==> src/rtl/axis_pattern_gen_pkg.sv <==
`default_nettype none
// ============================================================================
// Module      : axis_pattern_pkg
// Description : Shared constants for the AXI4-Stream pattern generator.
//               Holds the pattern mode codes, the FSM state encoding and the
//               PRBS31 tap positions.
// Revision    : 1.0 - initial release
// ============================================================================
package axis_pattern_pkg;

    // Pattern select codes presented on cfg_mode
    localparam logic [1:0] MODE_INC   = 2'd0;
    localparam logic [1:0] MODE_WALK1 = 2'd1;
    localparam logic [1:0] MODE_PRBS  = 2'd2;
    localparam logic [1:0] MODE_CONST = 2'd3;

    // Run-control FSM encoding
    typedef enum logic [1:0] {
        ST_IDLE = 2'd0,
        ST_SEND = 2'd1,
        ST_GAP  = 2'd2,
        ST_DONE = 2'd3
    } state_t;

    // x^31 + x^28 + 1 expressed as zero-based state bit indices
    localparam int PRBS_TAP_HI = 30;
    localparam int PRBS_TAP_LO = 27;

endpackage
`default_nettype wire

==> src/rtl/axis_pattern_gen_if.sv <==
`default_nettype none
// ============================================================================
// Module      : axis_pattern_gen_if
// Description : AXI4-Stream bundle used by the pattern generator.
//               master: drives tvalid/tdata/tkeep/tlast, samples tready.
//               slave : samples payload, drives tready.
// Revision    : 1.0 - initial release
// ============================================================================
interface axis_pattern_gen_if #(
    parameter int DATA_W = 256
) ();
    logic                  tvalid;
    logic                  tready;
    logic [DATA_W-1:0]     tdata;
    logic [DATA_W/8-1:0]   tkeep;
    logic                  tlast;

    modport master (
        output tvalid,
        output tdata,
        output tkeep,
        output tlast,
        input  tready
    );

    modport slave (
        input  tvalid,
        input  tdata,
        input  tkeep,
        input  tlast,
        output tready
    );
endinterface
`default_nettype wire

==> src/rtl/axis_pattern_gen_prbs31_gen.sv <==
`default_nettype none
// ============================================================================
// Module      : prbs31_gen
// Description : 32-bit Fibonacci LFSR implementing x^31 + x^28 + 1.
//               Ports: clk, rst (sync, active-high), seed_load (reload SEED),
//               advance (one step), state (current 32-bit register).
// Revision    : 1.0 - initial release
// ============================================================================
module prbs31_gen
    import axis_pattern_pkg::*;
#(
    parameter logic [31:0] SEED = 32'h0000_0001
) (
    input  wire logic        clk,
    input  wire logic        rst,
    input  wire logic        seed_load,
    input  wire logic        advance,
    output logic [31:0]      state
);

    logic [31:0] r_state;
    logic        w_fb;

    assign w_fb = r_state[PRBS_TAP_HI] ^ r_state[PRBS_TAP_LO];

    always_ff @(posedge clk) begin
        if (rst) begin
            r_state <= SEED;
        end else if (seed_load) begin
            r_state <= SEED;
        end else if (advance) begin
            r_state <= {r_state[30:0], w_fb};
        end
    end

    assign state = r_state;

endmodule
`default_nettype wire

==> src/rtl/axis_pattern_gen.sv <==
`default_nettype none
// ============================================================================
// Module      : axis_pattern_gen
// Description : AXI4-Stream test-traffic source. Emits bursts of programmable
//               length, gap and partial last beat carrying an INC, WALK1,
//               PRBS31 or constant pattern.
// Ports       : axis_aclk/axis_areset - clock, sync active-high reset
//               start/stop            - run request (edge) / graceful stop
//               cfg_*                 - run configuration, sampled at start
//               axis                  - AXIS master bundle
//               busy/done/beat_total  - run status
// Revision    : 1.0 - initial release
// ============================================================================
module axis_pattern_gen
    import axis_pattern_pkg::*;
#(
    parameter int          DATA_W    = 256,
    parameter logic [31:0] SEED      = 32'h0000_0001,
    parameter logic [31:0] CONST_PAT = 32'hA5A5_5A5A
) (
    input  wire logic                        axis_aclk,
    input  wire logic                        axis_areset,
    input  wire logic                        start,
    input  wire logic                        stop,
    input  wire logic [1:0]                  cfg_mode,
    input  wire logic [15:0]                 cfg_burst_len,
    input  wire logic [15:0]                 cfg_num_bursts,
    input  wire logic [7:0]                  cfg_gap,
    input  wire logic [$clog2(DATA_W/8):0]   cfg_last_bytes,
    axis_pattern_gen_if.master               axis,
    output logic                             busy,
    output logic                             done,
    output logic [31:0]                      beat_total
);

    localparam int KEEP_W  = DATA_W / 8;
    localparam int LB_W    = $clog2(KEEP_W) + 1;
    localparam int N_WORDS = DATA_W / 32;

    state_t              r_state;
    state_t              w_state_next;

    logic                r_start_d;
    logic [1:0]          r_mode;
    logic [15:0]         r_len;
    logic [15:0]         r_num;
    logic [7:0]          r_gap;
    logic [LB_W-1:0]     r_last_bytes;

    logic [15:0]         r_beat_cnt;     // 1-based position inside current burst
    logic [15:0]         r_burst_idx;    // 1-based index of current burst
    logic [7:0]          r_gap_cnt;      // remaining idle cycles minus one
    logic [31:0]         r_inc;
    logic [DATA_W-1:0]   r_walk;
    logic [31:0]         r_beat_total;
    logic [31:0]         w_prbs;

    logic                w_start_edge;
    logic                w_launch;
    logic                w_hs;
    logic                w_last_beat;
    logic                w_run_complete;
    logic                w_valid;
    logic                w_busy;
    logic                w_done;
    logic [DATA_W-1:0]   w_pattern;
    logic [KEEP_W-1:0]   w_keep_last;

    assign w_start_edge   = start & ~r_start_d;
    assign w_launch       = (r_state == ST_IDLE) & w_start_edge;
    // Derived from state rather than w_valid to keep the FSM block acyclic
    assign w_hs           = (r_state == ST_SEND) & axis.tready;
    assign w_last_beat    = (r_beat_cnt == r_len);
    assign w_run_complete = (r_num != 16'd0) && (r_burst_idx == r_num);

    // ------------------------------------------------------------------
    // FSM state register
    // ------------------------------------------------------------------
    always_ff @(posedge axis_aclk) begin
        if (axis_areset) begin
            r_state <= ST_IDLE;
        end else begin
            r_state <= w_state_next;
        end
    end

    // ------------------------------------------------------------------
    // FSM next state and state-decoded outputs
    // ------------------------------------------------------------------
    always_comb begin
        w_state_next = r_state;
        w_valid      = 1'b0;
        w_busy       = 1'b0;
        w_done       = 1'b0;
        case (r_state)
            ST_IDLE: begin
                if (w_start_edge) begin
                    w_state_next = ST_SEND;
                end
            end
            ST_SEND: begin
                w_valid = 1'b1;
                w_busy  = 1'b1;
                if (w_hs && w_last_beat) begin
                    if (w_run_complete || stop) begin
                        w_state_next = ST_DONE;
                    end else if (r_gap == 8'd0) begin
                        w_state_next = ST_SEND;
                    end else begin
                        w_state_next = ST_GAP;
                    end
                end
            end
            ST_GAP: begin
                w_busy = 1'b1;
                if (r_gap_cnt == 8'd0) begin
                    w_state_next = ST_SEND;
                end
            end
            ST_DONE: begin
                w_done       = 1'b1;
                w_state_next = ST_IDLE;
            end
            default: begin
                w_state_next = ST_IDLE;
            end
        endcase
    end

    // ------------------------------------------------------------------
    // Configuration capture, burst counters and pattern registers
    // ------------------------------------------------------------------
    always_ff @(posedge axis_aclk) begin
        if (axis_areset) begin
            r_start_d    <= 1'b0;
            r_mode       <= 2'd0;
            r_len        <= 16'd0;
            r_num        <= 16'd0;
            r_gap        <= 8'd0;
            r_last_bytes <= '0;
            r_beat_cnt   <= 16'd0;
            r_burst_idx  <= 16'd0;
            r_gap_cnt    <= 8'd0;
            r_inc        <= 32'd1;
            r_walk       <= DATA_W'(1);
            r_beat_total <= 32'd0;
        end else begin
            r_start_d <= start;
            if (w_launch) begin
                r_mode       <= cfg_mode;
                r_len        <= (cfg_burst_len == 16'd0) ? 16'd1 : cfg_burst_len;
                r_num        <= cfg_num_bursts;
                r_gap        <= cfg_gap;
                r_last_bytes <= cfg_last_bytes;
                r_beat_cnt   <= 16'd1;
                r_burst_idx  <= 16'd1;
                r_gap_cnt    <= 8'd0;
                r_inc        <= 32'd1;
                r_walk       <= DATA_W'(1);
                r_beat_total <= 32'd0;
            end else begin
                if (w_hs) begin
                    r_beat_total <= r_beat_total + 32'd1;
                    r_inc        <= r_inc + 32'd1;
                    r_walk       <= {r_walk[DATA_W-2:0], r_walk[DATA_W-1]};
                    if (w_last_beat) begin
                        r_beat_cnt  <= 16'd1;
                        r_burst_idx <= r_burst_idx + 16'd1;
                        // Only consumed when the gap is non-zero
                        r_gap_cnt   <= r_gap - 8'd1;
                    end else begin
                        r_beat_cnt  <= r_beat_cnt + 16'd1;
                    end
                end
                if ((r_state == ST_GAP) && (r_gap_cnt != 8'd0)) begin
                    r_gap_cnt <= r_gap_cnt - 8'd1;
                end
            end
        end
    end

    prbs31_gen #(
        .SEED (SEED)
    ) u_prbs (
        .clk       (axis_aclk),
        .rst       (axis_areset),
        .seed_load (w_launch),
        .advance   (w_hs),
        .state     (w_prbs)
    );

    // ------------------------------------------------------------------
    // Payload selection and last-beat byte mask
    // ------------------------------------------------------------------
    always_comb begin
        w_pattern = '0;
        case (r_mode)
            MODE_INC:   w_pattern = DATA_W'(r_inc);
            MODE_WALK1: w_pattern = r_walk;
            MODE_PRBS:  w_pattern = {N_WORDS{w_prbs}};
            MODE_CONST: w_pattern = {N_WORDS{CONST_PAT}};
            default:    w_pattern = '0;
        endcase
    end

    always_comb begin
        w_keep_last = '1;
        if ((r_last_bytes != '0) && (r_last_bytes < LB_W'(KEEP_W))) begin
            w_keep_last = (KEEP_W'(1) << r_last_bytes) - KEEP_W'(1);
        end
    end

    // Payload is forced to zero outside SEND so idle/reset outputs read 0
    assign axis.tvalid = w_valid;
    assign axis.tdata  = w_valid ? w_pattern : '0;
    assign axis.tlast  = w_valid & w_last_beat;
    assign axis.tkeep  = w_valid ? (w_last_beat ? w_keep_last : '1) : '0;

    assign busy        = w_busy;
    assign done        = w_done;
    assign beat_total  = r_beat_total;

endmodule
`default_nettype wire

==> src/flat_wrapper.sv <==
// flat-port wrapper written by rule: the top's interface ports become plain ports
module axis_pattern_gen_flat import axis_pattern_pkg::*;
#(
    parameter int          DATA_W    = 256,
    parameter logic [31:0] SEED      = 32'h0000_0001,
    parameter logic [31:0] CONST_PAT = 32'hA5A5_5A5A
)
  (axis_aclk, axis_areset, start, stop, cfg_mode, cfg_burst_len, cfg_num_bursts, cfg_gap, cfg_last_bytes, busy, done, beat_total, axis_tvalid, axis_tdata, axis_tkeep, axis_tlast, axis_tready);
  axis_pattern_gen_if #(.DATA_W(DATA_W)) axis_i ();
  input  wire logic axis_aclk;
  input  wire logic axis_areset;
  input  wire logic start;
  input  wire logic stop;
  input  wire logic [1:0] cfg_mode;
  input  wire logic [15:0] cfg_burst_len;
  input  wire logic [15:0] cfg_num_bursts;
  input  wire logic [7:0] cfg_gap;
  input  wire logic [$clog2(DATA_W/8):0] cfg_last_bytes;
  output logic busy;
  output logic done;
  output logic [31:0] beat_total;
  output wire logic [$bits(axis_i.tvalid)-1:0] axis_tvalid;
  output wire logic [$bits(axis_i.tdata)-1:0] axis_tdata;
  output wire logic [$bits(axis_i.tkeep)-1:0] axis_tkeep;
  output wire logic [$bits(axis_i.tlast)-1:0] axis_tlast;
  input wire logic [$bits(axis_i.tready)-1:0] axis_tready;
  assign axis_tvalid = axis_i.tvalid;
  assign axis_tdata = axis_i.tdata;
  assign axis_tkeep = axis_i.tkeep;
  assign axis_tlast = axis_i.tlast;
  assign axis_i.tready = axis_tready;
  axis_pattern_gen #(.DATA_W(DATA_W), .SEED(SEED), .CONST_PAT(CONST_PAT)) u_core (.axis_aclk(axis_aclk), .axis_areset(axis_areset), .start(start), .stop(stop), .cfg_mode(cfg_mode), .cfg_burst_len(cfg_burst_len), .cfg_num_bursts(cfg_num_bursts), .cfg_gap(cfg_gap), .cfg_last_bytes(cfg_last_bytes), .axis(axis_i), .busy(busy), .done(done), .beat_total(beat_total));
endmodule
==> config.mk <==
export PLATFORM = ihp-sg13g2
export DESIGN_NAME = axis_pattern_gen_flat
export DESIGN_NICKNAME = d
export VERILOG_FILES = /design/src/rtl/axis_pattern_gen_pkg.sv /design/src/rtl/axis_pattern_gen_if.sv /design/src/rtl/axis_pattern_gen_prbs31_gen.sv /design/src/rtl/axis_pattern_gen.sv /design/src/flat_wrapper.sv
export SDC_FILE = /design/constraint.sdc
export NUM_CORES = 1
export LEC_CHECK = 0
export ABC_AREA = 0
export BUFFER_PORTS_ARGS = -buffer_cell sg13g2_buf_2
export CORE_MARGIN = 30
export CORE_UTILIZATION = 35
export CTS_BUF_LIST = sg13g2_buf_16
export CTS_CLUSTER_DIAMETER = 200
export DETAILED_ROUTE_END_ITERATION = 6
export HOLD_SLACK_MARGIN = 0.02
export PLACE_DENSITY = 0.67
export REMOVE_ABC_BUFFERS = 1
export SYNTH_ARGS = -nofsm -noshare
export SYNTH_HDL_FRONTEND = slang
export SYNTH_SLANG_ARGS = --single-unit
==> constraint.sdc <==
create_clock -name axis_aclk -period 1.41 [get_ports axis_aclk]
set_clock_uncertainty 0.1 [all_clocks]
set_input_delay 0.0705 -clock axis_aclk [delete_from_list [all_inputs] [get_ports axis_aclk]]
set_output_delay 0.0705 -clock axis_aclk [all_outputs]
set_load 0.03 [all_outputs]
==> ihp-sg13g2_excerpts/config.mk <==
# From ihp-sg13g2/config.mk (excerpt)
# A value set with ?= is a default, which the design's own settings replace.
export DONT_USE_CELLS += \
sg13g2_lgcp_1 \
sg13g2_sighold \
sg13g2_slgcp_1 \
sg13g2_dfrbp_2
export CORE_MARGIN ?= 17.5
export PLACE_DENSITY ?= 0.65
export MIN_ROUTING_LAYER    ?= Metal2
export MAX_ROUTING_LAYER    ?= Metal5
==> ihp-sg13g2_excerpts/tech.lef <==
# From ihp-sg13g2/lef/sg13g2_tech.lef (excerpt)
LAYER Metal2
  TYPE ROUTING ;
  DIRECTION VERTICAL ;
  PITCH 0.48 ;
  WIDTH 0.20 ;
END Metal2
LAYER Metal3
  TYPE ROUTING ;
  DIRECTION HORIZONTAL ;
  PITCH 0.42 ;
  WIDTH 0.20 ;
END Metal3
LAYER Metal4
  TYPE ROUTING ;
  DIRECTION VERTICAL ;
  PITCH 0.48 ;
  WIDTH 0.20 ;
END Metal4
LAYER Metal5
  TYPE ROUTING ;
  DIRECTION HORIZONTAL ;
  PITCH 0.42 ;
  WIDTH 0.20 ;
END Metal5
# From ihp-sg13g2/lef/sg13g2_stdcell.lef (excerpt)
SITE CoreSite
  CLASS CORE ;
  SIZE 0.48 BY 3.78 ;
END CoreSite
==> ihp-sg13g2_excerpts/setRC.tcl <==
# From ihp-sg13g2/setRC.tcl (excerpt)
# Resistance in kohm and capacitance in pF, per um of wire. Final timing uses extracted values instead.
set_layer_rc -layer Metal2 -resistance 2.53519E-03 -capacitance 1.69121E-04
set_layer_rc -layer Metal3 -resistance 1.54329E-03 -capacitance 1.82832E-04
set_layer_rc -layer Metal4 -resistance 6.31424E-04 -capacitance 1.66454E-04
set_layer_rc -layer Metal5 -resistance 6.84051E-04 -capacitance 8.57431E-05
set_wire_rc -signal -resistance 2.07259E-03 -capacitance 1.73072E-04
set_wire_rc -clock -resistance 2.48603E-03 -capacitance 1.44812E-04
==> ihp-sg13g2_excerpts/cells.lib <==
/* Parts of the Liberty data used for synthesis and timing (excerpt, values as in the source). It
   holds, for a selection of cell families, the type with the most total area after synthesis of the
   first run. It also covers part of the worst setup path after layout of the first run. Delay
   tables are given for some arcs of that path, cut to the rows and columns near its slews and
   loads. Where several tables fit an arc's edges, the slowest sets its delay; tables that set no
   delay on this path are left out. The other tables are samples, cut to their first index points.
   Everything else is left out. */
/* ihp-sg13g2/lib/sg13g2_stdcell_typ_1p20V_25C.lib */
library (sg13g2_stdcell_typ_1p20V_25C) {
  delay_model : table_lookup;
  capacitive_load_unit (1,pf);
  leakage_power_unit : "1pW";
  time_unit : "1ns";
  voltage_unit : "1V";
  input_threshold_pct_fall : 50;
  input_threshold_pct_rise : 50;
  nom_temperature : 25;
  nom_voltage : 1.2;
  output_threshold_pct_fall : 50;
  output_threshold_pct_rise : 50;
  slew_lower_threshold_pct_fall : 20;
  slew_lower_threshold_pct_rise : 20;
  slew_upper_threshold_pct_fall : 80;
  slew_upper_threshold_pct_rise : 80;
  operating_conditions (sg13g2_stdcell_typ_1p20V_25C) {
    process : 1;
    temperature : 25;
    voltage : 1.2;
  }
  power_lut_template (POWER_7x7ds1) {
    variable_1 : input_transition_time;
    variable_2 : total_output_net_capacitance;
  }
  lu_table_template (TIMING_DELAY_7x7ds1) {
    variable_1 : input_net_transition;
    variable_2 : total_output_net_capacitance;
  }
  power_lut_template (passive_POWER_7x1ds1) {
    variable_1 : input_transition_time;
  }
  cell (sg13g2_a21oi_1) {
    area : 9.072;
    cell_leakage_power : 114.477;
    pin (Y) {
      direction : "output";
      function : "!((A1*A2)+B1)";
    }
    pin (A1) {
      direction : "input";
      capacitance : 0.00301392;
      rise_capacitance : 0.00298592;
      fall_capacitance : 0.00304192;
    }
    pin (A2) {
      direction : "input";
      capacitance : 0.00304949;
      rise_capacitance : 0.00309582;
      fall_capacitance : 0.00300316;
    }
    pin (B1) {
      direction : "input";
      capacitance : 0.00287829;
      rise_capacitance : 0.0029488;
      fall_capacitance : 0.00280779;
    }
  }
  cell (sg13g2_buf_1) {
    area : 7.2576;
    cell_leakage_power : 110.317;
    pin (X) {
      direction : "output";
      function : "A";
    }
    pin (A) {
      direction : "input";
      capacitance : 0.00226339;
      rise_capacitance : 0.00229273;
      fall_capacitance : 0.00223405;
    }
  }
  cell (sg13g2_buf_4) {
    area : 14.5152;
    pin (X) {
      direction : "output";
      function : "A";
      timing () {
        related_pin : "A";
        timing_sense : positive_unate;
        timing_type : combinational;
        cell_fall (TIMING_DELAY_7x7ds1) {
          index_1 ("0.0966, 0.174");
          index_2 ("0.001, 0.0936, 0.156");
          values ( \
            "0.0998451, 0.165055, 0.200625", \
            "0.124525, 0.191821, 0.227359" \
          );
        }
      }
    }
    pin (A) {
      direction : "input";
      capacitance : 0.00370215;
      rise_capacitance : 0.0038592;
      fall_capacitance : 0.00354511;
    }
  }
  cell (sg13g2_dfrbpq_1) {
    area : 48.9888;
    cell_leakage_power : 510.516;
    pin (Q) {
      direction : "output";
      function : "IQ";
      timing () {
        related_pin : "CLK";
        timing_sense : non_unate;
        timing_type : rising_edge;
        cell_fall (TIMING_DELAY_7x7ds1) {
          index_1 ("0.0186, 0.0966");
          index_2 ("0.001, 0.0234");
          values ( \
            "0.154285, 0.209118", \
            "0.191894, 0.246853" \
          );
        }
      }
    }
    pin (CLK) {
      direction : "input";
      capacitance : 0.00276968;
      rise_capacitance : 0.00296935;
      fall_capacitance : 0.00253673;
      internal_power () {
        rise_power (passive_POWER_7x1ds1) {
          index_1 ("0.0186, 0.0966, 0.174");
          values ( \
            "0.0110468, 0.0106605, 0.0106869" \
          );
        }
      }
    }
    pin (D) {
      direction : "input";
      capacitance : 0.00141962;
      rise_capacitance : 0.00140953;
      fall_capacitance : 0.00142972;
    }
    pin (RESET_B) {
      direction : "input";
      capacitance : 0.00508666;
      rise_capacitance : 0.00509659;
      fall_capacitance : 0.00507838;
    }
    ff (IQ,IQN) {
      clear : "RESET_B'";
      clocked_on : "CLK";
      next_state : "D";
    }
  }
  cell (sg13g2_nand2_1) {
    area : 7.2576;
    cell_leakage_power : 81.2456;
    pin (Y) {
      direction : "output";
      function : "!(A*B)";
      internal_power () {
        related_pin : "B";
        rise_power (POWER_7x7ds1) {
          index_1 ("0.0186, 0.0966, 0.174");
          index_2 ("0.001, 0.0234, 0.039");
          values ( \
            "0.00191815, 0.00206323, 0.00203896", \
            "0.00176814, 0.00192937, 0.00193448", \
            "0.00188254, 0.00186873, 0.00190522" \
          );
        }
      }
    }
    pin (A) {
      direction : "input";
      capacitance : 0.00288593;
      rise_capacitance : 0.00292764;
      fall_capacitance : 0.00284422;
    }
    pin (B) {
      direction : "input";
      capacitance : 0.00297812;
      rise_capacitance : 0.00309603;
      fall_capacitance : 0.0028602;
    }
  }
  cell (sg13g2_nand4_1) {
    area : 10.8864;
    pin (Y) {
      direction : "output";
      function : "!(A*B*C*D)";
      timing () {
        related_pin : "C";
        timing_sense : negative_unate;
        timing_type : combinational;
        cell_fall (TIMING_DELAY_7x7ds1) {
          index_1 ("0.0186, 0.0966");
          index_2 ("0.001, 0.0234, 0.039");
          values ( \
            "0.0791897, 0.257114, 0.379621", \
            "0.10484, 0.287102, 0.410026" \
          );
        }
      }
    }
    pin (A) {
      direction : "input";
      capacitance : 0.00287103;
      rise_capacitance : 0.00290247;
      fall_capacitance : 0.00283958;
    }
    pin (B) {
      direction : "input";
      capacitance : 0.00301034;
      rise_capacitance : 0.00310698;
      fall_capacitance : 0.00291369;
    }
    pin (C) {
      direction : "input";
      capacitance : 0.00302907;
      rise_capacitance : 0.00313842;
      fall_capacitance : 0.00291972;
    }
    pin (D) {
      direction : "input";
      capacitance : 0.00299934;
      rise_capacitance : 0.00312127;
      fall_capacitance : 0.00287742;
    }
  }
  cell (sg13g2_nor2_1) {
    area : 7.2576;
    cell_leakage_power : 82.9235;
    pin (Y) {
      direction : "output";
      function : "!(A+B)";
    }
    pin (A) {
      direction : "input";
      capacitance : 0.00304068;
      rise_capacitance : 0.00301218;
      fall_capacitance : 0.00306918;
    }
    pin (B) {
      direction : "input";
      capacitance : 0.00291906;
      rise_capacitance : 0.00299277;
      fall_capacitance : 0.00284534;
    }
  }
  cell (sg13g2_nor4_2) {
    area : 21.7728;
    pin (Y) {
      direction : "output";
      function : "!(A+B+C+D)";
      timing () {
        related_pin : "A";
        timing_sense : negative_unate;
        timing_type : combinational;
        cell_rise (TIMING_DELAY_7x7ds1) {
          index_1 ("0.0186, 0.0966");
          index_2 ("0.001, 0.0468");
          values ( \
            "0.111204, 0.386114", \
            "0.13666, 0.41212" \
          );
        }
      }
    }
    pin (A) {
      direction : "input";
      capacitance : 0.00575888;
      rise_capacitance : 0.00569235;
      fall_capacitance : 0.0058254;
    }
    pin (B) {
      direction : "input";
      capacitance : 0.00571716;
      rise_capacitance : 0.00569981;
      fall_capacitance : 0.0057345;
    }
    pin (C) {
      direction : "input";
      capacitance : 0.00567206;
      rise_capacitance : 0.00570015;
      fall_capacitance : 0.00564397;
    }
    pin (D) {
      direction : "input";
      capacitance : 0.00553397;
      rise_capacitance : 0.00571868;
      fall_capacitance : 0.00534926;
    }
  }
  cell (sg13g2_xor2_1) {
    area : 14.5152;
    pin (X) {
      direction : "output";
      function : "(A^B)";
      timing () {
        related_pin : "A";
        timing_sense : positive_unate;
        timing_type : combinational;
        when : "!B";
        cell_fall (TIMING_DELAY_7x7ds1) {
          index_1 ("0.0186, 0.0966");
          index_2 ("0.001, 0.0234, 0.039");
          values ( \
            "0.0876569, 0.14919, 0.184604", \
            "0.116582, 0.179129, 0.214719" \
          );
        }
      }
    }
    pin (A) {
      direction : "input";
      capacitance : 0.00574527;
      rise_capacitance : 0.00581365;
      fall_capacitance : 0.00567688;
    }
    pin (B) {
      direction : "input";
      capacitance : 0.00513561;
      rise_capacitance : 0.00521677;
      fall_capacitance : 0.00505445;
    }
  }
}
==> Yosys cells after proc, flatten, opt, wreduce, memory -nomap -nowiden <==
Index checks and enable logic that the tools add are counted.
W data, S select, Z words.
{ "totals": {"wordCells": 89, "in_bits": 53, "output_inout_bits": 324, "regBits": 443} }
{ "op_classes": {"bitwise_logic": 6, "magnitude_cmp": 1, "reduce_logical": 23, "addsub": 7, "n_shift": 1, "eq_ne": 11, "mux": 24} }
{ "ops": {"columns": ["op", "n"], "rows": [
  ["$pmux W256 S4", 1],
  ["$mux W256", 1],
  ["$mux W32", 3],
  ["$add A32 B1 Y32 const B", 2],
  ["$add A16 B1 Y16 const B", 2],
  ["$eq A16 B16 Y1", 2],
  ["$mux W16", 2],
  ["$shl A1 B6 Y32 const A", 1],
  ["$sub A32 B2 Y32 const B", 1],
  ["$mux W8", 3],
  ["$logic_not A16 Y1", 1],
  ["$logic_not A8 Y1", 2],
  ["$reduce_bool A16 Y1", 1],
  ["$sub A8 B1 Y8 const B", 2],
  ["$mux W2", 5],
  ["$eq A2 B2 Y1 const B", 4],
  ["$mux W1", 8],
  ["$pmux W2 S4", 1],
  ["$reduce_bool A2 Y1", 4],
  ["$reduce_bool A8 Y1", 1],
  ["$lt A6 B6 Y1 const B", 1],
  ["$reduce_and A2 Y1", 3],
  ["$reduce_bool A6 Y1", 1],
  ["$and A1 B1 Y1", 4],
  ["other kinds (10)", 17]
]} }

==> Logic depth before layout (Yosys ltp) <==
Gate-level depths: netlist of the first run.
{ "depth": {"depth_word": 6, "depth_mapped": 11, "depth_no_buf": 7} }

==> Modules after synthesis <==
Synthesis of the first run repeated with hierarchy kept, for this count alone.
{ "unflattened": {"hier_cells": 2963, "area_unflattened_um2": 43658.0} }
{ "modules_own_cells": {"columns": ["mod", "area_each_um2", "cells_each", "instances"], "rows": [
  ["axis_pattern_gen", 40827.6, 2821, 1],
  ["prbs31_gen", 2830.5, 142, 1]
]} }

==> Least setup slack after synthesis of the first run <==
OpenSTA, ideal clock, no wires.
{ "synth_path": {"path_type": "reg-to-reg", "from": "register u_core.r_beat_total[0], in the netlist u_core.beat_total[0]", "to": "register u_core.r_beat_total[29], in the netlist u_core.beat_total[29]", "synth_period_minus_slack_ns": 1.558, "path_slack_ns": -0.148, "required_ns": 1.188, "setup_time_ns": 0.122, "t_arrival_ns": 1.337, "path_stages_with_launch": 11, "path_cell_list": "dfrbpq_1 buf_2 nand3_1 buf_1 or4_1 buf_4 nor4_2 buf_2 nand4_1 xor2_1 nor2_1"} }
{ "synth_between": {"elab_chain_len": 1} }
{ "synth_lines": {"columns": ["item", "line_no", "rtl"], "rows": [
  ["start, declared", "axis_pattern_gen.sv:55", "logic [31:0] r_beat_total;"],
  ["start signal, assigned", "axis_pattern_gen.sv:163", "r_beat_total <= r_beat_total + 32'd1;"],
  ["$add A32 B1 Y32", "axis_pattern_gen.sv:163", null]
]} }
Every way passes these cells.
A chain may end at the register's enable or synchronous reset.

==> Worst setup path after layout of the first run <==
{ "layout_path": {"from": "register u_core.r_len[8]", "to": "output axis_tkeep[30]"} }
{ "layout_between": {"elab_chain_len": 3} }
{ "layout_lines": {"columns": ["item", "line_no", "rtl"], "rows": [
  ["start, declared", "axis_pattern_gen.sv:45", "logic [15:0] r_len;"],
  ["start signal, assigned", "axis_pattern_gen.sv:151", "r_len <= (cfg_burst_len == 16'd0) ? 16'd1 : cfg_burst_len;"],
  ["$eq A16 B16 Y1", "axis_pattern_gen.sv:73", "assign w_last_beat = (r_beat_cnt == r_len);"],
  ["$mux W32 (2 in series)", "axis_pattern_gen.sv:217", "assign axis.tkeep = w_valid ? (w_last_beat ? w_keep_last : '1) : '0;"],
  ["end, declared", "flat_wrapper.sv:24", "output wire logic [$bits(axis_i.tkeep)-1:0] axis_tkeep;"]
]} }
Every way passes these cells.

==> Use of the excerpt's cells after synthesis of the first run <==
{ "synth_cells_by_type": {"columns": ["cell", "n", "total_area_um2"], "rows": [
  ["dfrbpq_1", 443, 21702.0],
  ["nand2_1", 963, 6989.1],
  ["a21oi_1", 628, 5697.2],
  ["buf_1", 246, 1785.4],
  ["nor2_1", 141, 1023.3],
  ["xor2_1", 64, 929.0],
  ["nand4_1", 32, 348.4],
  ["buf_4", 20, 290.3],
  ["nor4_2", 4, 87.1],
  ["other types (25)", 456, 5101.8],
  ["total", 2997, 43953.6]
]} }

==> Cell delays on the worst setup path of the routed design of the first run <==
Loads are pin plus wire capacitance. Wire resistance can move a delay away from a plain table lookup.
{ "layout_launch": {"path_type": "reg-to-output", "launch_clk_at_ns": 0.2923} }
{ "layout_path_arcs": {"columns": ["cell", "arc", "edge_in_out", "wire_delay_in_ns", "input_transition_ns", "load_cap_pF", "arc_delay_ns"], "rows": [
  ["dfrbpq_1", "CLK to Q", "rise to fall", 0.0000, 0.0243, 0.0087, 0.1759],
  ["xor2_1", "A to X", "fall to fall", 0.0000, 0.0356, 0.0062, 0.1083],
  ["nor4_2", "A to Y", "fall to rise", 0.0000, 0.0597, 0.0097, 0.1771],
  ["buf_2", "A to X", "rise to rise", 0.0001, 0.1434, 0.0082, 0.1194],
  ["nand4_1", "C to Y", "rise to fall", 0.0000, 0.0334, 0.0076, 0.1369],
  ["buf_4", "A to X", "fall to fall", 0.0001, 0.1388, 0.0216, 0.1280],
  ["nor3_2", "C to Y", "fall to rise", 0.0004, 0.0346, 0.0278, 0.1728],
  ["buf_2", "A to X", "rise to rise", 0.0004, 0.2039, 0.0142, 0.1456],
  ["buf_2", "A to X", "rise to rise", 0.0001, 0.0460, 0.0154, 0.0912],
  ["a221oi_1", "A1 to Y", "rise to fall", 0.0002, 0.0423, 0.0063, 0.0863],
  ["buf_2", "A to X", "fall to fall", 0.0001, 0.0868, 0.0425, 0.1487]
]} }
{ "layout_capture": {"t_arrival_ns": 1.7853, "required_ns": 1.2395, "path_slack_ns": -0.5458} }

==> results.cfg, run 1 <==
[grt]
grt_remaining_overflow = 0
vias_in_the_first_global_route = 23938
groute.usage.overall_pct = 8.88
pin_count_of_the_biggest_net_entering_global_routing = 9
grt_pass1_wl_mm = 178
initial_antenna_violation_count = 0

[power]
design_power_total_mw = 31.5
irDropWorstVdd_v = 0.0171
power_frac_comb_pct = 11.7
cellLeakagePower_nw = 4190
p_int_mw = 25.8
power.share.sequential_pct = 54.7
power.net_switching_mw = 5.64
power_density_of_the_placed_cells_mw_per_mm2 = 464
switching_share_pct = 17.9
power.share.clock_pct = 33.6

[cells_and_area]
mostFrequentLayoutCell = sg13g2_nand2_1
layout-area-overhead-vs-synth_pct = 54.2
layout-drive-gt1-share_pct = 28.1
num-fill-cells = 6514
mostFrequentLayoutCells = 836 x sg13g2_nand2_1, 443 x sg13g2_tiehi, 439 x sg13g2_dfrbpq_1
postLayoutCellArea_mm2 = 0.0678
final_std_cells_w_o_fill = 4259
n_antenna_cell = 0
layout.nets = 4313

[logic_synthesis]
postSynth.topFlopCell = sg13g2_dfrbpq_1
share_of_synthesized_area_occupied_by_flip_flops_and_latches_pct = 49.4
synth.avg_cell_area_um2 = 14.7
synth_seq_cells = 443
syn-cell-area_mm2 = 0.0440
synth_cell_types = 34
synthesis.instances = 2997
yosys_warnings = 1

[routing]
drt_initial_violations = 1491
metal3_wirelength_mm = 55.1
drc = 0
number_of_detailed_route_iterations_in_the_first_pass = 5
avgViaCountPerCell = 5.67
wl_metal4_mm = 5.34
dr.max_layer_used = Metal5
wl_metal2_mm = 67.2
post_drt_wl_per_cell_um = 30.0
ant_nets = 0
wirelength_mm = 128
detailroute.via_count = 24141

[critical_path]
required_worst_endpoint_ps = 1240
path_cells = xor2_1 > nor4_2 > buf_2 > nand4_1 > buf_4 > nor3_2 > buf_2 > buf_2 > a221oi_1 > buf_2
crit_path_frequent_cell = sg13g2_buf_2
worstSetupEndpointType = output pin
cp_num_buf_inv = 5
critical_path.slowest_cell = sg13g2_dfrbpq_1
cp_top_family = buffers and inverters
path_class = register to output pin
timing.critical_path.arrival_ps = 1790
critical_path_launch_point_type = register
crit_path_max_incr_delay_ps = 180
maximum_fanout_count_along_the_critical_path = 4

[floorplan]
floorplan.initialDensity_pct = 35.3
core-area_mm2 = 0.124
n_tap_cell = 0
floorplan.rows = 93
die_area_mm2 = 0.172
die_h_um = 414
ios = 377
die-width_um = 414

[timing]
max_slew.worst_pin.slew_ps = 372
fanout_violations = 0
rsz_0062_raised_after_global_routing = true
fin_crit_ps = 1960
fin_ws_ps = -546
drv_slew = 0
setup_viol_count_final = 541
fmax_mhz = 511
slew_headroom_pct = 85.2
timing_hold_violations_final = 0
final_critical_path_share_of_the_clock_period_pct = 139

[status]
violated_checks = setup timing
outcome = finished, violations left

[placed_design]
numPortBuffers = 376
placedCellCount = 4050
gp_congestion = 0.592
dp_hpwl_mm = 90.3
detailed_place.area_mm2 = 0.0534

[clocking]
cts.clk_slew.worst_paths_ps = 30
cts-htree-levels = 3
worst_skew_pair.late_latency_ps = 290
cts-root-to-sink-buffers = 3
cts_tree = done
tritoncts.num_buffers = 65
clockRootBuffer = sg13g2_buf_16
cts.sinks = 443

[hold_path]
hp-class = register to register

[job]
maxCapViolCount = 0
-- final cells by class --
| type | count | area [µm²] | area share (%) |
|---|---|---|---|
| repair buffers | 1097 | 18500 | 27.3 |
| tie cells | 443 | 3220 | 4.74 |
| inverters | 21 | 129 | 0.190 |
| multi-input cells | 2189 | 21200 | 31.3 |
| flip-flops and latches | 443 | 21700 | 32.0 |
| clock buffers | 66 | 2990 | 4.42 |
-- kinds of logic after synthesis --
family          synth area share, %
simple gates                   23.8
compound gates                 14.5
flops                          49.4
buf+inv                        6.77
xor+xnor                       4.16
mux                            1.44
other cells                  0.0165
-- registers in the layout, summed over array words and instances (netlist names) --
| name | cells |
|---|---|
| u_core.r_burst_idx | 16 |
| u_core.r_num | 16 |
| u_core.r_gap | 8 |
| u_core.r_last_bytes | 6 |
| u_core.r_state | 2 |
| u_core.u_prbs.state | 32 |
| u_core.r_mode | 2 |
| u_core.r_start_d | 1 |
| u_core.r_walk | 256 |
| u_core.beat_total | 32 |
| u_core.r_gap_cnt | 8 |
| u_core.r_len | 16 |
| u_core.r_beat_cnt | 16 |
| u_core.r_inc | 32 |
-- final timing paths --
kind                                                            to                           start  cells past startpoint  slack, ps
worst min register to register      u_core.r_walk[23]$_SDFFE_PP0P_  u_core.r_walk[22]$_SDFFE_PP0P_                      2        200
worst max-delay path                                axis_tkeep[30]    u_core.r_len[8]$_SDFFE_PP0P_                     10       -550
worst max register to register  u_core.r_burst_idx[2]$_SDFFE_PP0P_    u_core.r_len[8]$_SDFFE_PP0P_                     13       -350
worst min-delay path                u_core.r_walk[23]$_SDFFE_PP0P_  u_core.r_walk[22]$_SDFFE_PP0P_                      2        200
-- worst reg2reg max path: cells and delay by family, from the launching register on --
| family | cells | stage delay (ps) |
|---|---|---|
| xor gates and xnor gates | 2 | 170 |
| DFF | 1 | 180 |
| buffers and inverters | 7 | 540 |
| and+or+nand+nor | 4 | 630 |
-- metal layers --
| metal | vias to the layer above | global-route usage [%] |
|---|---|---|
| Metal5 | - | 0.0376 |
| Metal4 | 15 | 0.177 |
| Metal3 | 722 | 14.5 |
| Metal2 | 11142 | 21.5 |
| Metal1 | 12262 | - |
-- per-stage QoR --
stage	utilization [%]	hold WS (ps)	setup slack [ps]	TNS (ps)
3_3_place_gp	42.9	138	-221	-19250
3_5_place_dp	42.9	140	-246	-22790
5_1_grt	54.5	181	-674	-149360
2_1_floorplan	-	23.2	-7540	-3730410
6_report	54.5	200	-546	-75970
4_1_cts	51.8	134	-501	-68490
-- power by group through the flow --
| stage | clock, mW | sequential, mW | combinational (mW) |
|---|---|---|---|
| 2_1_floorplan | 0 | 17.4 | 1.04 |
| 3_3_place_gp | 0 | 17.4 | 2.21 |
| 3_5_place_dp | 0 | 17.4 | 2.24 |
| 4_1_cts | 10.7 | 17.2 | 3.07 |
| 5_1_grt | 11.1 | 17.2 | 3.90 |
| 6_report | 10.6 | 17.2 | 3.68 |
-- cell usage after synthesis, types with 24 or more instances --
master / n / area share [%]
sg13g2_dfrbpq_1: 443 / 49
sg13g2_nand4_1: 32 / 0.79
sg13g2_a21oi_1: 628 / 13
sg13g2_nand2b_1: 33 / 0.68
sg13g2_nor4_1: 24 / 0.59
sg13g2_xor2_1: 64 / 2.1
sg13g2_nand2_1: 963 / 16
sg13g2_xnor2_1: 62 / 2.0
sg13g2_buf_1: 246 / 4.1
sg13g2_nor2_1: 141 / 2.3
sg13g2_nand3_1: 33 / 0.68
sg13g2_and2_1: 27 / 0.56
sg13g2_buf_2: 71 / 1.5
sg13g2_mux2_1: 35 / 1.4
sg13g2_o21ai_1: 45 / 0.93
-- what timing repair did --
item | 4_1_cts | 5_1_grt
hold endpoints to repair | 53 | 0
setup buffers | 55 | 65
pin swaps | 130 | 41
endpoints found under the setup margin | 492 | 718
hold buffers | 52 | 0
gates resized for setup | 937 | 396
Note: power is estimated with default switching activity, not from simulation.
==> run 2, diff against run 1 <==
--- a/config.mk
+++ b/config.mk
@@ -18,3 +18,4 @@
 export SYNTH_ARGS = -nofsm -noshare
 export SYNTH_HDL_FRONTEND = slang
 export SYNTH_SLANG_ARGS = --single-unit
+export TNS_END_PERCENT = 20
==> results.cfg, run 2 (synthesis results as in run 1) <==
[floorplan]
die_area_mm2 = 0.172
floorplan.initialDensity_pct = 35.3
core-area_mm2 = 0.124
n_tap_cell = 0
ios = 377
die_h_um = 414
die-width_um = 414
floorplan.rows = 93

[critical_path]
crit_path_max_incr_delay_ps = 190
required_worst_endpoint_ps = 1240
cp_num_buf_inv = 6
path_class = register to output pin
cp_top_family = buffers and inverters
critical_path_launch_point_type = register
worstSetupEndpointType = output pin
r2r_slack_ps = -340
r2r.worst_path.cells = 13
crit_path_frequent_cell = sg13g2_buf_2
timing.critical_path.arrival_ps = 1740
path_cells = xor2_1 > nor4_2 > buf_2 > nand4_1 > buf_4 > nor3_2 > buf_2 > buf_2 > buf_8 > a21oi_1 > buf_2
maximum_fanout_count_along_the_critical_path = 8
worst_r2r_startpoint = u_core.r_beat_cnt[9]$_SDFFE_PP0P_
worstReg2RegEnd = u_core.r_gap_cnt[5]$_SDFFE_PP0P_
critical_path.slowest_cell = sg13g2_dfrbpq_2

[clocking]
cts.clk_slew.worst_paths_ps = 30
worst_skew_pair.late_latency_ps = 290
cts-root-to-sink-buffers = 3
tritoncts.num_buffers = 65
cts.sinks = 443
cts_tree = done
cts-htree-levels = 3
clockRootBuffer = sg13g2_buf_16

[cells_and_area]
post-route-util_pct = 52.1
mostFrequentLayoutCells = 839 x sg13g2_nand2_1, 450 x sg13g2_a21oi_1, 443 x sg13g2_tiehi
layout-drive-gt1-share_pct = 25.8
layout-area-overhead-vs-synth_pct = 47.4
mostFrequentLayoutCell = sg13g2_nand2_1
layout.nets = 4294
top_register = u_core.r_walk
n_antenna_cell = 0
largest_register_ffs = 256

[power]
power.net_switching_mw = 5.52
irDropWorstVdd_v = 0.0246
design_power_total_mw = 31.0
power_frac_comb_pct = 10.6
power.share.clock_pct = 34.0
power_density_of_the_placed_cells_mw_per_mm2 = 479
switching_share_pct = 17.8
power.share.sequential_pct = 55.5
p_int_mw = 25.5
cellLeakagePower_nw = 4270

[timing]
fin_ws_ps = -504
fanout_violations = 0
drv_slew = 0
fmax_mhz = 522
fin_crit_ps = 1910
setup_viol_count_final = 540
rsz_0062_raised_after_global_routing = true
final_critical_path_share_of_the_clock_period_pct = 136
timing_hold_violations_final = 0
max_slew.worst_pin.slew_ps = 371
slew_headroom_pct = 85.2

[grt]
grt_remaining_overflow = 0
grt_pass1_wl_mm = 172
groute.usage.overall_pct = 8.55
pin_count_of_the_biggest_net_entering_global_routing = 9
initial_antenna_violation_count = 0
vias_in_the_first_global_route = 23616

[routing]
drc = 0
post_drt_wl_per_cell_um = 28.7
wl_metal4_mm = 4.31
drt_initial_violations = 1572
wirelength_mm = 122
detailroute.via_count = 23536
avgViaCountPerCell = 5.55
ant_nets = 0
metal3_wirelength_mm = 54.2
number_of_detailed_route_iterations_in_the_first_pass = 5
wl_metal2_mm = 63.0

[status]
violated_checks = setup timing
outcome = finished, violations left

[hold_path]
hp-class = register to register
hold_critical_path_depth = 2
min_from = u_core.r_walk[22]$_SDFFE_PP0P_
hold_path_end = u_core.r_walk[23]$_SDFFE_PP0P_

[placed_design]
gp_congestion = 0.592
dp_hpwl_mm = 90.3
numPortBuffers = 376
dpl_worst_slack_ps = -246

[job]
maxCapViolCount = 0
-- run 2: per-stage QoR --
step | area, µm² | cells | hold slack, ps | TNS, ps
after floorplan | 44300 | 3096 | 23.2 | -3730410
after global placement | 53300 | 4046 | 138 | -19250
after CTS | 61300 | 4197 | 134 | -66480
after global routing | 64800 | 4240 | 183 | -124550
after detailed placement | 53400 | 4050 | 140 | -22790
final | 64800 | 4240 | 198 | -55620
-- run 2: final cells by class --
type                       count  area, µm²
clock buffer                  66       2990
multi-input combinational   2189      20800
inverter                      21        129
timing repair buffer        1078      15900
sequential                   443      21700
tie                          443       3220
fill                        6822      59600
-- run 2: worst max-delay path by stage --
stage,end,from,depth (start not counted)
6_report,axis_tkeep[28],u_core.r_beat_cnt[9]$_SDFFE_PP0P_,11
5_1_grt,axis_tkeep[28],u_core.r_beat_cnt[9]$_SDFFE_PP0P_,11
4_1_cts,axis_tkeep[30],u_core.r_len[8]$_SDFFE_PP0P_,10
3_5_place_dp,axis_tkeep[13],u_core.r_len[3]$_SDFFE_PP0P_,9
3_3_place_gp,axis_tkeep[30],u_core.r_beat_cnt[9]$_SDFFE_PP0P_,10
2_1_floorplan,u_core.r_beat_cnt[10]$_SDFFE_PP0P_,u_core.r_state[0]$_SDFFE_PP0P_,6
-- run 2: timing repair --
| action | in CTS | in global routing |
|---|---|---|
| hold buffers | 52 | 0 |
| pin swaps | 93 | 74 |
| endpoints found under the setup margin | 492 | 719 |
| resized for setup | 583 | 428 |
| setup buffers | 29 | 62 |
| hold endpoints to repair | 53 | 0 |
-- run 2: tightest hold or removal path: cells and delay by family (launching register included) --
family / cells / cell delay (ps)
compound gates: 1 / 50
flops: 1 / 180
simple gates: 1 / 40
-- run 2: layer usage --
layer,track usage [%],part of all wire (%)
Metal2,20.2,52
Metal3,14.3,45
Metal4,0.131,3.5
Metal5,0.0376,0.12
-- run 2: power groups by stage --
stage	combinational (mW)	sequential, mW	clock [mW]
final	3.28	17.2	10.5
after global routing	3.51	17.2	11.1
after CTS	2.77	17.2	10.7
after detailed placement	2.24	17.4	0
after global placement	2.21	17.4	0
after floorplan	1.04	17.4	0
==> run 3, diff against run 2 <==
--- a/config.mk
+++ b/config.mk
@@ -8,12 +8,12 @@
 export ABC_AREA = 0
 export BUFFER_PORTS_ARGS = -buffer_cell sg13g2_buf_2
 export CORE_MARGIN = 30
-export CORE_UTILIZATION = 35
+export CORE_UTILIZATION = 30
 export CTS_BUF_LIST = sg13g2_buf_16
 export CTS_CLUSTER_DIAMETER = 200
 export DETAILED_ROUTE_END_ITERATION = 6
 export HOLD_SLACK_MARGIN = 0.02
-export PLACE_DENSITY = 0.67
+export PLACE_DENSITY = 0.6
 export REMOVE_ABC_BUFFERS = 1
 export SYNTH_ARGS = -nofsm -noshare
 export SYNTH_HDL_FRONTEND = slang
==> constraint.sdc (replaced) <==
create_clock -name axis_aclk -period 1.41 [get_ports axis_aclk]
set_clock_uncertainty 0.1 [all_clocks]
set_input_delay 0 -clock axis_aclk [delete_from_list [all_inputs] [get_ports axis_aclk]]
set_output_delay 0 -clock axis_aclk [all_outputs]
set_load 0.03 [all_outputs]
==> results.cfg, run 3 (synthesis results as in run 1) <==
[timing]
fmax_mhz = 556
fin_setup_tns_ps = -21020
rsz_0062_raised_after_global_routing = true
fin_crit_ps = 1800
timing_hold_violations_final = 0
max_slew.worst_pin.slew_ps = 464
drv_slew = 0
final_critical_path_share_of_the_clock_period_pct = 128
slew_headroom_pct = 81.5
setup_viol_count_final = 255
smallest_hold_slack_ps = 161
fanout_violations = 0
fin_ws_ps = -389

[critical_path]
destination_of_the_critical_timing_path = axis_tkeep[27]
path_cells = xor2_1 > nor4_2 > buf_2 > nand4_1 > buf_4 > nor3_2 > buf_8 > buf_2 > a21oi_1 > buf_2
worstReg2RegEnd = u_core.r_gap_cnt[4]$_SDFFE_PP0P_
required_worst_endpoint_ps = 1310
crit_path_frequent_cell = sg13g2_buf_2
timing.critical_path.arrival_ps = 1700
critical_path.slowest_cell = sg13g2_dfrbpq_2
crit_start = u_core.r_len[9]$_SDFFE_PP0P_
crit_cells = 10
cp_top_family = buffers and inverters
r2r.worst_path.cells = 11
critical_path_launch_point_type = register
path_class = register to output pin
cp_num_buf_inv = 5
worstSetupEndpointType = output pin
maximum_fanout_count_along_the_critical_path = 4
crit_path_max_incr_delay_ps = 180
worst_r2r_startpoint = u_core.r_len[9]$_SDFFE_PP0P_
r2r_slack_ps = -220

[floorplan]
die_h_um = 443
core-area_mm2 = 0.146
floorplan.initialDensity_pct = 30.1
ios = 377
n_tap_cell = 0
die_area_mm2 = 0.196
floorplan.rows = 101
die-width_um = 443

[clocking]
cts-root-to-sink-buffers = 3
cts.clk_slew.worst_paths_ps = 20
worst_skew_pair.late_latency_ps = 300
clockRootBuffer = sg13g2_buf_16
tritoncts.num_buffers = 65
cts_tree = done
cts-htree-levels = 3
cts.sinks = 443

[cells_and_area]
top_register = u_core.r_walk
postLayoutCellArea_mm2 = 0.0657
largest_register_ffs = 256
mostFrequentLayoutCells = 861 x sg13g2_nand2_1, 443 x sg13g2_tiehi, 436 x sg13g2_dfrbpq_1
layout-drive-gt1-share_pct = 28.0
n_antenna_cell = 0
final_std_cells_w_o_fill = 4228
mostFrequentLayoutCell = sg13g2_nand2_1
layout-area-overhead-vs-synth_pct = 49.6
num-fill-cells = 8564
layout.nets = 4282

[routing]
post_drt_wl_per_cell_um = 28.3
number_of_detailed_route_iterations_in_the_first_pass = 6
drc = 0
detailroute.via_count = 22926
drt_initial_violations = 1206
wirelength_mm = 120
ant_nets = 0
avgViaCountPerCell = 5.42

[power]
power_density_of_the_placed_cells_mw_per_mm2 = 478
cellLeakagePower_nw = 5550
design_power_total_mw = 31.4
irDropWorstVdd_v = 0.0320

[grt]
pin_count_of_the_biggest_net_entering_global_routing = 9
grt_remaining_overflow = 0
initial_antenna_violation_count = 0
grt_pass1_wl_mm = 172
groute.usage.overall_pct = 7.49
vias_in_the_first_global_route = 23464

[placed_design]
gp_congestion = 0.574
dp_hpwl_mm = 91.5
placedCellCount = 4040
numPortBuffers = 376
detailed_place.area_mm2 = 0.0539

[hold_path]
hp-class = input pin to register

[status]
outcome = finished, violations left
violated_checks = setup timing

[job]
maxCapViolCount = 0
==> run 3: cell count changes in the layout (fill, tap and decap cells not counted), sizes merged <==
cell and delta:
buf -11, dlygate4sd3 -1
==> run 3: what timing repair did <==
action,CTS,global route
gates resized for setup,562,487
pin swaps,60,58
hold buffers,51,0
endpoints found under the setup margin,496,710
setup buffers,50,32
hold endpoints to repair,54,0
==> run 3: layer usage <==
| metal | GRT usage, % | wire length, µm |
|---|---|---|
| Metal4 | 0.248 | 2340 |
| Metal2 | 17.4 | 62800 |
| Metal5 | 0 | 10 |
| Metal3 | 12.7 | 54700 |
==> run 3: cell type report <==
| class | count | area (µm²) | area share (%) |
|---|---|---|---|
| tie | 443 | 3220 | 4.89 |
| inverter | 21 | 129 | 0.196 |
| timing repair buffer | 1066 | 16700 | 25.4 |
| clock buffer | 66 | 2990 | 4.55 |
| sequential | 443 | 21700 | 33.0 |
| multi-input combinational | 2189 | 21000 | 32.0 |
==> run 3: worst min path at each step <==
stage,from,to,slack (ps),cells past startpoint
2_1_floorplan,axis_areset,u_core.r_beat_cnt[0]$_SDFFE_PP0P_,-50,1
6_report,cfg_burst_len[7],u_core.r_len[7]$_SDFFE_PP0P_,160,4
4_1_cts,axis_tready,u_core.r_inc[6]$_SDFFE_PP0P_,70,6
3_5_place_dp,cfg_last_bytes[0],u_core.r_last_bytes[0]$_SDFFE_PP0P_,70,3
3_3_place_gp,cfg_num_bursts[4],u_core.r_num[4]$_SDFFE_PP0P_,70,3
5_1_grt,cfg_burst_len[10],u_core.r_len[10]$_SDFFE_PP0P_,90,4
==> run 3: per-stage QoR <==
stage	setup slack (ps)	utilization, %
finish	-389	45.1
global route	-549	45.1
CTS	-414	42.6
detailed placement	-250	37.0
global placement	-237	36.9
floorplan	-7540	-
==> run 3: power by group <==
part           internal (mW)  switching [mW]  total (mW)
clock network           6.80            3.82        10.6
logic                   1.87            1.73        3.59
registers               17.2          0.0660        17.2
total                   25.8            5.61        31.4
==> run 3: tightest hold or removal path, cell delays in order <==
cell                  delay, ps
sg13g2_dlygate4sd3_1        360
sg13g2_buf_2                 80
sg13g2_nand2_1               30
sg13g2_a21oi_1               50
